File: src/rtl/debounce_bank.sv
// Bank of independent button debouncers with press/release edge pulses and auto-repeat.
// `release` is a reserved word, so the release pulse port is named rel.
`timescale 1ns/1ps

module debounce_lane #(
  parameter int CNT_W        = 10,
  parameter int STABLE_TICKS = 20,
  parameter int REPEAT_DELAY = 500,
  parameter int REPEAT_RATE  = 100,
  parameter int INV_IN       = 0
) (
  input  logic clk,
  input  logic reset,
  input  logic tick,
  input  logic noisy,
  input  logic repeat_en,
  output logic level,
  output logic press,
  output logic rel,
  output logic rpt
);
  typedef enum logic [1:0] {RELEASED, PRESS_WAIT, PRESSED, RELEASE_WAIT} state_t;

  localparam logic             INV        = (INV_IN != 0);
  localparam logic [CNT_W-1:0] ST_LAST    = CNT_W'(STABLE_TICKS - 1);
  localparam logic [CNT_W-1:0] DELAY_LAST = CNT_W'(REPEAT_DELAY - 1);
  localparam logic [CNT_W-1:0] RATE_LAST  = CNT_W'(REPEAT_RATE - 1);

  logic [1:0]       sync;
  logic             s;
  state_t           state, state_nx;
  logic [CNT_W-1:0] cnt, cnt_nx, rcnt, rcnt_nx;
  logic             rphase, rphase_nx, rpt_nx, level_nx;

  always_ff @(posedge clk or negedge reset)
    if (!reset) sync <= '0;
    else        sync <= {sync[0], noisy ^ INV};

  assign s = sync[1];

  always_comb begin
    state_nx  = state;
    cnt_nx    = cnt;
    rcnt_nx   = rcnt;
    rphase_nx = rphase;
    rpt_nx    = 1'b0;
    case (state)
      RELEASED:
        if (s) begin
          state_nx = PRESS_WAIT;
          cnt_nx   = '0;
        end
      PRESS_WAIT:
        if (!s) state_nx = RELEASED;
        else if (tick) begin
          if (cnt == ST_LAST) begin
            state_nx  = PRESSED;
            rcnt_nx   = '0;
            rphase_nx = 1'b0;
          end else cnt_nx = cnt + 1'b1;
        end
      PRESSED:
        if (!s) begin
          state_nx = RELEASE_WAIT;
          cnt_nx   = '0;
        end else if (!repeat_en) begin
          rcnt_nx   = '0;
          rphase_nx = 1'b0;
        end else if (tick) begin
          // rphase=0 waits out the initial delay, rphase=1 runs at the repeat rate
          if (rcnt == (rphase ? RATE_LAST : DELAY_LAST)) begin
            rpt_nx    = 1'b1;
            rcnt_nx   = '0;
            rphase_nx = 1'b1;
          end else rcnt_nx = rcnt + 1'b1;
        end
      RELEASE_WAIT:
        if (s) state_nx = PRESSED;
        else if (tick) begin
          if (cnt == ST_LAST) state_nx = RELEASED;
          else                cnt_nx   = cnt + 1'b1;
        end
      default: state_nx = RELEASED;
    endcase
  end

  assign level_nx = (state_nx == PRESSED) || (state_nx == RELEASE_WAIT);

  always_ff @(posedge clk or negedge reset)
    if (!reset) begin
      state  <= RELEASED;
      cnt    <= '0;
      rcnt   <= '0;
      rphase <= 1'b0;
      level  <= 1'b0;
      press  <= 1'b0;
      rel    <= 1'b0;
      rpt    <= 1'b0;
    end else begin
      state  <= state_nx;
      cnt    <= cnt_nx;
      rcnt   <= rcnt_nx;
      rphase <= rphase_nx;
      level  <= level_nx;
      press  <= level_nx & ~level;
      rel    <= ~level_nx & level;
      rpt    <= rpt_nx;
    end
endmodule

module debounce_bank #(
  parameter int N_CH         = 5,
  parameter int CNT_W        = 10,
  parameter int STABLE_TICKS = 20,
  parameter int REPEAT_DELAY = 500,
  parameter int REPEAT_RATE  = 100,
  parameter int INV_IN       = 0
) (
  input  logic            clk,
  input  logic            reset,
  input  logic            tick,
  input  logic [N_CH-1:0] noisy,
  input  logic [N_CH-1:0] repeat_en,
  output logic [N_CH-1:0] level,
  output logic [N_CH-1:0] press,
  output logic [N_CH-1:0] rel,
  output logic [N_CH-1:0] rpt
);
  debounce_lane #(
    .CNT_W(CNT_W), .STABLE_TICKS(STABLE_TICKS), .REPEAT_DELAY(REPEAT_DELAY),
    .REPEAT_RATE(REPEAT_RATE), .INV_IN(INV_IN)
  ) u_lane [N_CH-1:0] (
    .clk      (clk),
    .reset    (reset),
    .tick     (tick),
    .noisy    (noisy),
    .repeat_en(repeat_en),
    .level    (level),
    .press    (press),
    .rel      (rel),
    .rpt      (rpt)
  );
endmodule

File: config.mk
export PLATFORM = asap7
export DESIGN_NAME = debounce_bank
export DESIGN_NICKNAME = d
export VERILOG_FILES = /design/src/rtl/debounce_bank.sv
export SDC_FILE = /design/constraint.sdc
export NUM_CORES = 1
export LEC_CHECK = 0
export BUFFER_PORTS_ARGS = -buffer_cell BUFx2_ASAP7_75t_R
export CORE_ASPECT_RATIO = 0.7
export CORE_MARGIN = 1
export CORE_UTILIZATION = 30
export CORNER = BC
export CTS_BUF_LIST = BUFx4_ASAP7_75t_R
export DETAILED_ROUTE_END_ITERATION = 7
export PLACE_DENSITY = 0.47
export SLEW_MARGIN = 5
export SYNTH_ARGS = -nofsm -noshare
export SYNTH_HDL_FRONTEND = slang
export SYNTH_SLANG_ARGS = --single-unit
File: constraint.sdc
# times in ps, capacitances in fF
create_clock -name clk -period 260 [get_ports clk]
set_input_delay 26 -clock clk [delete_from_list [all_inputs] [get_ports clk]]
set_output_delay 26 -clock clk [all_outputs]
set_load 5 [all_outputs]
==> impl_metrics.env, run 1 <==
export IMPL_status="completed"
export IMPL_io_pin_count=33
export IMPL_post_drt_wl_per_cell_um=1.89
export IMPL_drive_gt1_share_pct=23.9
export IMPL_cp_max_fo=10
export IMPL_start_kind="flip-flop"
export IMPL_synth_top_area_share_pct=46.4
export IMPL_start_util_pct=30.3
export IMPL_wl_m2_um=1090
export IMPL_drc=0
export IMPL_critPathArrivalTime_ps=282
export IMPL_grt_max_degree=46
export IMPL_synth_xor_area_share_pct=3.93
export IMPL_clockBufferDepth=2
export IMPL_postCtsSetupBuffers=0
export IMPL_tightest_slew_ps=89.9
export IMPL_htreeDepth=4
export IMPL_postPlaceCellArea_um2=125
export IMPL_crit_path_max_incr_delay_ps=58
export IMPL_crit_chain="INVx3, AND3x1, AO221x1, OR2x2, AO21x1, AND3x2"
export IMPL_seq_area_frac_synth_pct=46.4
export IMPL_m3_length_um=912
export IMPL_finalInstanceArea_um2=130
export IMPL_place_ws_ps=26.5
export IMPL_cts_num_sinks=140
export IMPL_slew_headroom_pct=71.9
export IMPL_synth_seq_cells=140
export IMPL_setup_viol=0
export IMPL_worst_ep_required_time_ps=303
export IMPL_synth_simple_area_share_pct=25.5
export IMPL_core_rowCount=60
export IMPL_ant_nets=0
export IMPL_vdd_ir_drop_max_mv=4.40
export IMPL_place_congestion=0.531
export IMPL_max_freq_ghz=4.20
export IMPL_synth_cell_types=44
export IMPL_critPathCaptureType="flip-flop"
export IMPL_grtUsageTotal_pct=5.77
export IMPL_core_area_um2=377
export IMPL_post_drt_via_cell_ratio=6.87
export IMPL_die_area_um2=465
export IMPL_drt_first_pass_iters=3
export IMPL_setup_ws_ps=21.8
export IMPL_synth_warnings=1
export IMPL_final_cells=1140
export IMPL_drt_wl_total_um=2150
export IMPL_numCtsBuffers=17
export IMPL_wl_m4_um=114
export IMPL_synth_cells=812
export IMPL_finClkSkew_ps=4.41
export IMPL_die_w_um=25.3
export IMPL_fin_tns_setup_ps=0
export IMPL_syn_area_um2=114
export IMPL_layout_nets=1020
export IMPL_powerDensity_nw_per_um2=11900
export IMPL_netlist_top_cell_by_area="DFFASRHQNx1"
export IMPL_hold_viol=0
export IMPL_synth_compound_area_share_pct=16.6
export IMPL_synthAdderAreaFrac_pct=0
export IMPL_cp_slowest_cell="DFFASRHQNx1"
export IMPL_power_leakage_nw=63.3
export IMPL_chipHeight_um=18.3
export IMPL_fin_util_pct=34.5
export IMPL_maxCapViolations=0
export IMPL_final_max_slew_violation_count=0
export IMPL_grt_pass1_wl_um=3490
export IMPL_clk_pin_slew_ps=18
export IMPL_syn2layout_area_growth_pct=13.5
export IMPL_cts_tree="done"
export IMPL_clk_latency_ps=59
export IMPL_cts_root_buffer="BUFx4"
export IMPL_grt_pass1_vias=6902
export IMPL_gr_total_overflow=0
export IMPL_dp_hpwl_um=1520
export IMPL_rsz0062_at_grt="no"
export IMPL_port_buffers=32
export IMPL_synth_comb_area_leader="simple AND/OR/NAND/NOR gates"
export IMPL_critical_path_class="flip-flop to flip-flop"
export IMPL_hp_class="input pin to flip-flop"
export IMPL_drtIter0Drc=168
export IMPL_antenna_cells=0
export IMPL_layout_min_cycle_time_ps=238
export IMPL_period_share_pct=91.6
export IMPL_dp_cells=1080
export IMPL_syn_avg_cell_area_um2=0.141
export IMPL_num_vias=7832
export IMPL_ys_top_cells_by_area="DFFASRHQNx1 46%, AND3x1 5.0%, INVx1 4.6%"
routing by layer:
metal | part of all wire [%] | up-vias | global-route usage, %
M1 | - | 3047 | -
M2 | 51 | 4517 | 16.0
M3 | 42 | 235 | 9.58
M7 | 0 | - | 0
M4 | 5.3 | 33 | 1.85
M6 | 0 | 0 | 0
M5 | 1.5 | 0 | 1.19
area by class of cell:
class / instances / area, µm²
tie cells: 140 / 6.12
clock inverters: 14 / 1.17
repair buffers: 79 / 6.11
multi-input cells: 505 / 52.6
flip-flops and latches: 140 / 53.1
fillers: 1857 / 247
clock buffers: 18 / 1.84
inverters: 124 / 5.50
well taps: 120 / 3.50
synth_stat cells:
cell type    instances
AO32x1               6
NAND2x2              1
AND2x2              39
OR4x2                1
AND3x4               1
OR3x2                1
AO221x1              3
AND5x1              16
AND4x2               1
INVx1              120
AO21x1              46
AO22x1               7
XOR2x2              15
BUFx2               36
OA211x2              3
OAI22x1             11
NOR2x1              38
OR4x1               19
AND3x1              65
XNOR2x2             13
OA22x2               2
AO21x2               1
AOI211x1             1
NAND3x2              1
OR2x2                8
OR5x1                9
AND4x1              36
AO22x2               1
NAND2x1             25
BUFx6f               1
AND3x2               4
NOR3x1               3
AOI22x1              3
OAI21x1             43
DFFASRHQNx1        140
AOI21x1              9
OR3x1               36
TIEHIx1              1
INVx2                3
OA21x2              34
BUFx3                5
AND2x4               2
INVx3                1
AO31x2               1
power by group:
part	total [mW]	internal [mW]	switching (mW)	leakage (nW)
Combinational	0.351	0.142	0.209	46.1
Sequential	0.671	0.596	0.0742	15.0
Clock	0.525	0.196	0.329	2.22
worst paths after layout:
kind	start	to	slack, ps	cells after the start
max in group asynchronous	reset	u_lane[0].cnt[4]	215	4
min	tick	u_lane[0].rpt	5	3
max	u_lane[0].level	u_lane[0].rcnt[7]	22	6
min in group asynchronous	reset	u_lane[2].rphase	9	4
max reg2reg	u_lane[0].level	u_lane[0].rcnt[7]	22	6
min reg2reg	u_lane[0].sync[0]	u_lane[0].sync[1]	29	1
placed cells by master (no fill, tap or decap), drive strengths merged:
| cell | Yosys | final |
|---|---|---|
| XNOR2 | 13 | 13 |
| AO31 | 1 | 1 |
| OAI22 | 11 | 11 |
| AOI21 | 9 | 9 |
| XOR2 | 15 | 15 |
| AND5 | 16 | 16 |
| AOI211 | 1 | 1 |
| OR3 | 37 | 37 |
| NAND3 | 1 | 1 |
| AO221 | 3 | 3 |
| OAI21 | 43 | 43 |
| AO32 | 6 | 6 |
| TIEHI | 1 | 140 |
| OR4 | 20 | 20 |
| NOR2 | 38 | 38 |
| OA22 | 2 | 2 |
| OR5 | 9 | 9 |
| NOR3 | 3 | 3 |
| AND2 | 41 | 41 |
| INV | 124 | 138 |
| DFFASRHQN | 140 | 140 |
| BUF | 42 | 97 |
| OR2 | 8 | 8 |
| AO22 | 8 | 8 |
| OA211 | 3 | 3 |
| AO21 | 47 | 47 |
| AND4 | 37 | 37 |
| AOI22 | 3 | 3 |
| AND3 | 70 | 70 |
| NAND2 | 26 | 26 |
| OA21 | 34 | 34 |
state kept, by name (all words and copies together), names as in the netlist:
signal         cells
u_lane.sync       10
u_lane.cnt        50
u_lane.rcnt       50
u_lane.rpt         5
u_lane.rphase      5
u_lane.level       5
u_lane.press       5
u_lane.state       5
u_lane.rel         5
stage by stage:
step / power, mW / hold slack (ps)
6_report: 1.55 / 4.78
5_1_grt: 1.62 / 0.604
4_1_cts: 1.57 / 2.05
3_5_place_dp: 1.03 / 27.2
3_3_place_gp: 1.03 / 27.0
2_1_floorplan: 0.973 / 9.10
cell families (layout without fill, tap and decap cells):
logic type | Yosys count | after routing
buffers and inverters | 166 | 235
other | 1 | 140
XOR/XNOR | 28 | 28
AND/OR/NAND/NOR | 306 | 306
flip-flops | 140 | 140
AO/OA/AOI/OAI | 171 | 171
worst max-delay path: cells and delay by family (launching register included):
family                 cells  cell delay [ps]
AND/OR/NAND/NOR            3               79
AO/OA/AOI/OAI              2               70
flip-flops                 1               58
buffers and inverters      1               15
what timing repair did:
action | in CTS | in global routing
hold buffers | 28 | 0
gates resized for setup | 0 | 0
hold endpoints to repair | 34 | 0
No activity file was read; power rests on OpenSTA's default activity.
==> run 2, diff against run 1 <==
Settings changed: CAP_MARGIN set to 20, CORE_UTILIZATION 30 to 59, PLACE_DENSITY 0.47 to 0.79.
==> impl_metrics.env, run 2 (same netlist as run 1, synthesis figures left out) <==
export IMPL_r2r_setup_slack_ps=26
export IMPL_ant_nets=0
export IMPL_layout_min_cycle_time_ps=234
export IMPL_grtUsageTotal_pct=9.56
export IMPL_dp_cells=1040
export IMPL_fillers=972
export IMPL_grt_pass1_vias=6871
export IMPL_seq_area_um2=53.1
export IMPL_grt_pass1_wl_um=3190
export IMPL_hp_class="input pin to flip-flop"
export IMPL_rsz0062_at_grt="no"
export IMPL_rr_worst_depth=6
export IMPL_cp_max_fo=12
export IMPL_place_congestion=0.554
export IMPL_htreeDepth=4
export IMPL_post_drt_via_cell_ratio=7.22
export IMPL_worst_ep_required_time_ps=303
export IMPL_min_to="u_lane[0].rpt"
export IMPL_power_leakage_nw=62.8
export IMPL_period_share_pct=90.1
export IMPL_drt_first_pass_iters=3
export IMPL_core_rowCount=42
export IMPL_hold_start="tick"
export IMPL_multi_input_area_um2=52.6
export IMPL_port_buffers=32
export IMPL_layout_nets=1014
export IMPL_powerDensity_nw_per_um2=11900
export IMPL_p_sw_mw=0.602
export IMPL_slew_headroom_pct=71.4
export IMPL_gr_total_overflow=0
export IMPL_final_cells=1097
export IMPL_drtIter0Drc=136
export IMPL_min_path_cells=3
export IMPL_die_area_um2=254
export IMPL_wl_m2_um=834
export IMPL_vdd_ir_drop_max_mv=7.27
export IMPL_start_util_pct=60.9
export IMPL_post_drt_wl_per_cell_um=1.75
export IMPL_final_cell_mix="140 x DFFASRHQNx1, 140 x TIEHIx1, 120 x INVx1, 65 x AND3x1, 57 x BUFx2"
export IMPL_syn2layout_area_growth_pct=12.3
export IMPL_critical_path_class="flip-flop to flip-flop"
export IMPL_p_seq_share_pct=44.4
export IMPL_reg2reg_from="u_lane[3].cnt[7]"
export IMPL_critPathArrivalTime_ps=277
export IMPL_die_w_um=18.6
export IMPL_grt_max_degree=50
export IMPL_postCtsSetupBuffers=0
export IMPL_dp_hpwl_um=1340
export IMPL_cts_tree="done"
export IMPL_core_area_um2=188
export IMPL_clk_latency_ps=58
export IMPL_reg_top3="u_lane.cnt: 50 flops, u_lane.rcnt: 50 flops, u_lane.sync: 10 flops"
export IMPL_fin_tns_setup_ps=0
export IMPL_drive_gt1_share_pct=23.4
export IMPL_cts_root_buffer="BUFx4"
export IMPL_clkPwrFrac_pct=33.4
export IMPL_internal_power_mw=0.921
export IMPL_m3_length_um=872
export IMPL_clockBufferDepth=2
export IMPL_post_layout_total_power_mw=1.52
export IMPL_drc=0
export IMPL_start_kind="flip-flop"
export IMPL_tightest_slew_ps=91.6
export IMPL_setup_viol=0
export IMPL_maxCapViolations=0
export IMPL_cts_hold_buf=23
export IMPL_num_vias=7915
export IMPL_cts_num_sinks=140
export IMPL_final_max_slew_violation_count=0
export IMPL_holdWs_ps=2.71
export IMPL_io_pin_count=33
export IMPL_status="completed"
export IMPL_max_freq_ghz=4.27
export IMPL_antenna_cells=0
export IMPL_fin_util_pct=68.4
export IMPL_finClkSkew_ps=4.95
export IMPL_chipHeight_um=13.7
export IMPL_numCtsBuffers=17
export IMPL_clk_pin_slew_ps=20
export IMPL_ctsResizeCount=0
export IMPL_critPathCaptureType="flip-flop"
export IMPL_swShare_pct=39.5
export IMPL_hold_viol=0
export IMPL_wl_m4_um=173
export IMPL_drt_wl_total_um=1920
export IMPL_pwr_share_comb_pct=22.2
export IMPL_r2r_end="u_lane[3].cnt[3]"
run 2: how the worst max path moves through the flow:
stage	startpoint	end	slack (ps)
floorplan	u_lane[0].cnt[7]	u_lane[0].rcnt[3]	44
global placement	u_lane[0].level	u_lane[0].rcnt[7]	33
detailed placement	u_lane[0].level	u_lane[0].rcnt[7]	30
CTS	u_lane[0].level	u_lane[0].rcnt[0]	27
global route	u_lane[0].level	u_lane[0].rcnt[0]	19
finish	u_lane[3].cnt[7]	u_lane[3].cnt[3]	26
run 2: layout make-up:
class | count | area share (%)
sequential | 140 | 41.3
multi-input combinational | 505 | 40.9
tie | 140 | 4.77
timing repair buffer | 73 | 4.41
inverter | 124 | 4.28
tap | 84 | 1.91
clock buffer | 17 | 1.35
clock inverter | 14 | 1.07
run 2: layer usage:
metal | global-route usage, % | share of wire [%]
M4 | 2.38 | 9.0
M7 | 0 | 0
M5 | 2.27 | 2.0
M6 | 0 | 0
M3 | 17.0 | 45
M2 | 25.7 | 43
run 2: stage by stage:
step / setup WS (ps) / cell area, µm²
after CTS: 27.3 / 128
after floorplan: 44.4 / 120
after global routing: 19.2 / 129
after global placement: 33.3 / 124
final: 25.7 / 129
after detailed placement: 30.4 / 124
run 2: worst max-delay path, cell delays in order (launching register included):
cell and delay (ps):
DFFASRHQNx1 58, AND4x1 29, AND5x1 35, NOR2x1 13
AO21x1 44, AO21x1 28, NAND2x1 9
run 2: power by group through the flow:
stage          combinational, mW  sequential [mW]  clock, mW
2_1_floorplan              0.296            0.677          0
3_3_place_gp               0.326            0.691          0
3_5_place_dp               0.328            0.691          0
4_1_cts                    0.336            0.676      0.513
5_1_grt                    0.357            0.680      0.538
6_report                   0.339            0.676      0.509
==> run 3, diff against run 2 <==
Settings changed: ABC_AREA set to 1, PLACE_DENSITY 0.79 to 0.78.
==> impl_metrics.env, run 3 <==
export IMPL_status="completed"
export IMPL_die_area_um2=314
export IMPL_grt_pass1_vias=8372
export IMPL_post_drt_wl_per_cell_um=1.57
export IMPL_final_cells=1393
export IMPL_clk_latency_ps=57
export IMPL_wl_m2_um=935
export IMPL_m3_length_um=1050
export IMPL_ys_top_cells_by_area="DFFASRHQNx1 37%, NAND2x1 13%, OAI21x1 12%"
export IMPL_post_drt_via_cell_ratio=6.56
export IMPL_hp_class="input pin to flip-flop"
export IMPL_cts_tree="done"
export IMPL_fin_tns_setup_ps=0
export IMPL_num_vias=9142
export IMPL_synth_top_area_share_pct=36.6
export IMPL_clockBufferDepth=2
export IMPL_layout_nets=1297
export IMPL_highest_layer="M5"
export IMPL_antenna_cells=0
export IMPL_final_cell_mix="210 x NAND2x1, 156 x INVx1, 153 x OAI21x1, 140 x DFFASRHQNx1, 140 x TIEHIx1"
export IMPL_cp_slowest_cell="DFFASRHQNx1"
export IMPL_dp_hpwl_um=1650
export IMPL_cp_max_fo=17
export IMPL_reg_top3="u_lane.cnt: 50 flops, u_lane.rcnt: 50 flops, u_lane.sync: 10 flops"
export IMPL_syn2layout_area_growth_pct=8.53
export IMPL_vdd_ir_drop_max_mv=3.63
export IMPL_rsz0062_at_grt="no"
export IMPL_critical_path_class="flip-flop to flip-flop"
export IMPL_worst_ep_required_time_ps=302
export IMPL_synth_cell_types=32
export IMPL_port_buffers=32
export IMPL_start_util_pct=59.9
export IMPL_layout_min_cycle_time_ps=217
export IMPL_cts_root_buffer="BUFx4"
export IMPL_hold_viol=0
export IMPL_setup_viol=0
export IMPL_die_w_um=20.7
export IMPL_drc=0
export IMPL_gr_total_overflow=0
export IMPL_synthFlopType="DFFASRHQNx1"
export IMPL_syn_avg_cell_area_um2=0.130
export IMPL_drive_gt1_share_pct=16.3
export IMPL_crit_path_max_incr_delay_ps=59
export IMPL_grt_pass1_wl_um=3770
export IMPL_drt_wl_total_um=2190
export IMPL_chipHeight_um=15.1
export IMPL_dp_cells=1335
export IMPL_period_share_pct=83.6
export IMPL_drtIter0Drc=152
export IMPL_maxCapViolations=0
export IMPL_syn_area_um2=145
export IMPL_seq_area_frac_synth_pct=36.6
export IMPL_crit_family="simple AND/OR/NAND/NOR gates"
export IMPL_async_reset_ff_share_pct=100
export IMPL_drt_first_pass_iters=3
export IMPL_critPathCaptureType="flip-flop"
export IMPL_max_freq_ghz=4.60
export IMPL_wl_m4_um=172
export IMPL_slew_headroom_pct=64.6
export IMPL_io_pin_count=33
export IMPL_synth_warnings=1
export IMPL_critPathArrivalTime_ps=260
export IMPL_clk_pin_slew_ps=19
export IMPL_htreeDepth=4
export IMPL_final_max_slew_violation_count=0
export IMPL_place_congestion=0.549
export IMPL_finClkSkew_ps=4.17
export IMPL_powerDensity_nw_per_um2=9170
export IMPL_numCtsBuffers=17
export IMPL_core_rowCount=48
export IMPL_grt_max_degree=43
export IMPL_power_leakage_nw=76.1
export IMPL_worst_path_buf_inv=0
export IMPL_start_kind="flip-flop"
export IMPL_tightest_slew_ps=113
export IMPL_ctsResizeCount=0
export IMPL_cpMostUsedCell="NAND2x1"
export IMPL_ant_nets=0
export IMPL_netlist_top_cell_by_area="DFFASRHQNx1"
export IMPL_yosys_top_cells_count="210 x NAND2x1, 156 x INVx1, 153 x OAI21x1, 140 x DFFASRHQNx1, 125 x NOR2x1"
export IMPL_synth_cells=1114
export IMPL_mostFrequentLayoutCell="NAND2x1"
export IMPL_synth_seq_cells=140
export IMPL_grtUsageTotal_pct=9.03
export IMPL_synth_most_common_cell="NAND2x1"
export IMPL_cts_num_sinks=140
export IMPL_crit_chain="NAND2x1, NOR2x1, NAND2x1, OAI21x1, NAND2x2, OAI21x1, NAND2x1"
export IMPL_core_area_um2=242
run 3: changes by cell type after synthesis, moves of 35 or more:
cell | before | now
AND3x1 | 65 | 21
INVx1 | 120 | 156
NAND2x1 | 25 | 210
NOR2x1 | 38 | 125
OAI21x1 | 43 | 153
OR3x1 | 36 | 1
XOR2x2 | 15 | 50
run 3: path summary, 6_finish.rpt:
kind,startpoint,cells after the start,slack [ps],endpoint
max,u_lane[0].cnt[7],7,43,u_lane[0].rphase
min,repeat_en[3],4,6,u_lane[3].rpt
max reg2reg,u_lane[0].cnt[7],7,43,u_lane[0].rphase
min reg2reg,u_lane[1].sync[0],1,29,u_lane[1].sync[1]
max in group asynchronous,reset,4,213,u_lane[0].sync[1]
min in group asynchronous,reset,4,9,u_lane[1].rcnt[5]
run 3: what timing repair did:
action,4_1_cts,5_1_grt
hold endpoints to repair,35,5
setup buffers,0,0
hold buffers,25,1
run 3: worst reg2reg max path: cells and delay by family, from the launching register on:
family	cells	stage delay [ps]
DFF	1	59
AOI/OAI and AO/OA	2	36
and+or+nand+nor	5	109
run 3: cells by family after synthesis:
family	synth area share, %
other	0.0302
AND/OR/NAND/NOR	30.5
XOR/XNOR	5.86
buffers and inverters	8.82
AO/OA/AOI/OAI	18.2
flip-flops	36.6
run 3: metal layers:
metal | up-vias | global-route usage, %
M7 | - | 0
M6 | 0 | 0
M5 | 0 | 1.92
M4 | 37 | 2.52
M3 | 379 | 17.4
M2 | 5064 | 22.5
M1 | 3662 | -
run 3: power breakdown:
part	total, mW	internal (mW)	switching (mW)
logic	0.313	0.110	0.203
clock network	0.520	0.196	0.324
registers	0.610	0.539	0.0716
run 3: through the flow:
step           setup slack (ps)  cell area (µm²)  util [%]  hold WS (ps)  power, mW
2_1_floorplan              66.2              151         -          9.10      0.910
3_3_place_gp               51.7              152      63.0          27.1      0.926
3_5_place_dp               48.4              152      63.0          27.1      0.930
4_1_cts                    42.6              157      65.0         0.582       1.45
5_1_grt                    32.3              157      65.0          2.38       1.50
6_report                   42.7              157      65.0          6.07       1.44
run 3: cell type report:
type	count	area [µm²]
fillers	1315	84.8
multi-input cells	744	79.1
flip-flops and latches	140	53.1
inverters	167	7.51
tie cells	140	6.12
repair buffers	74	5.76
well taps	96	2.80
clock buffers	18	1.84
clock inverters	14	1.17
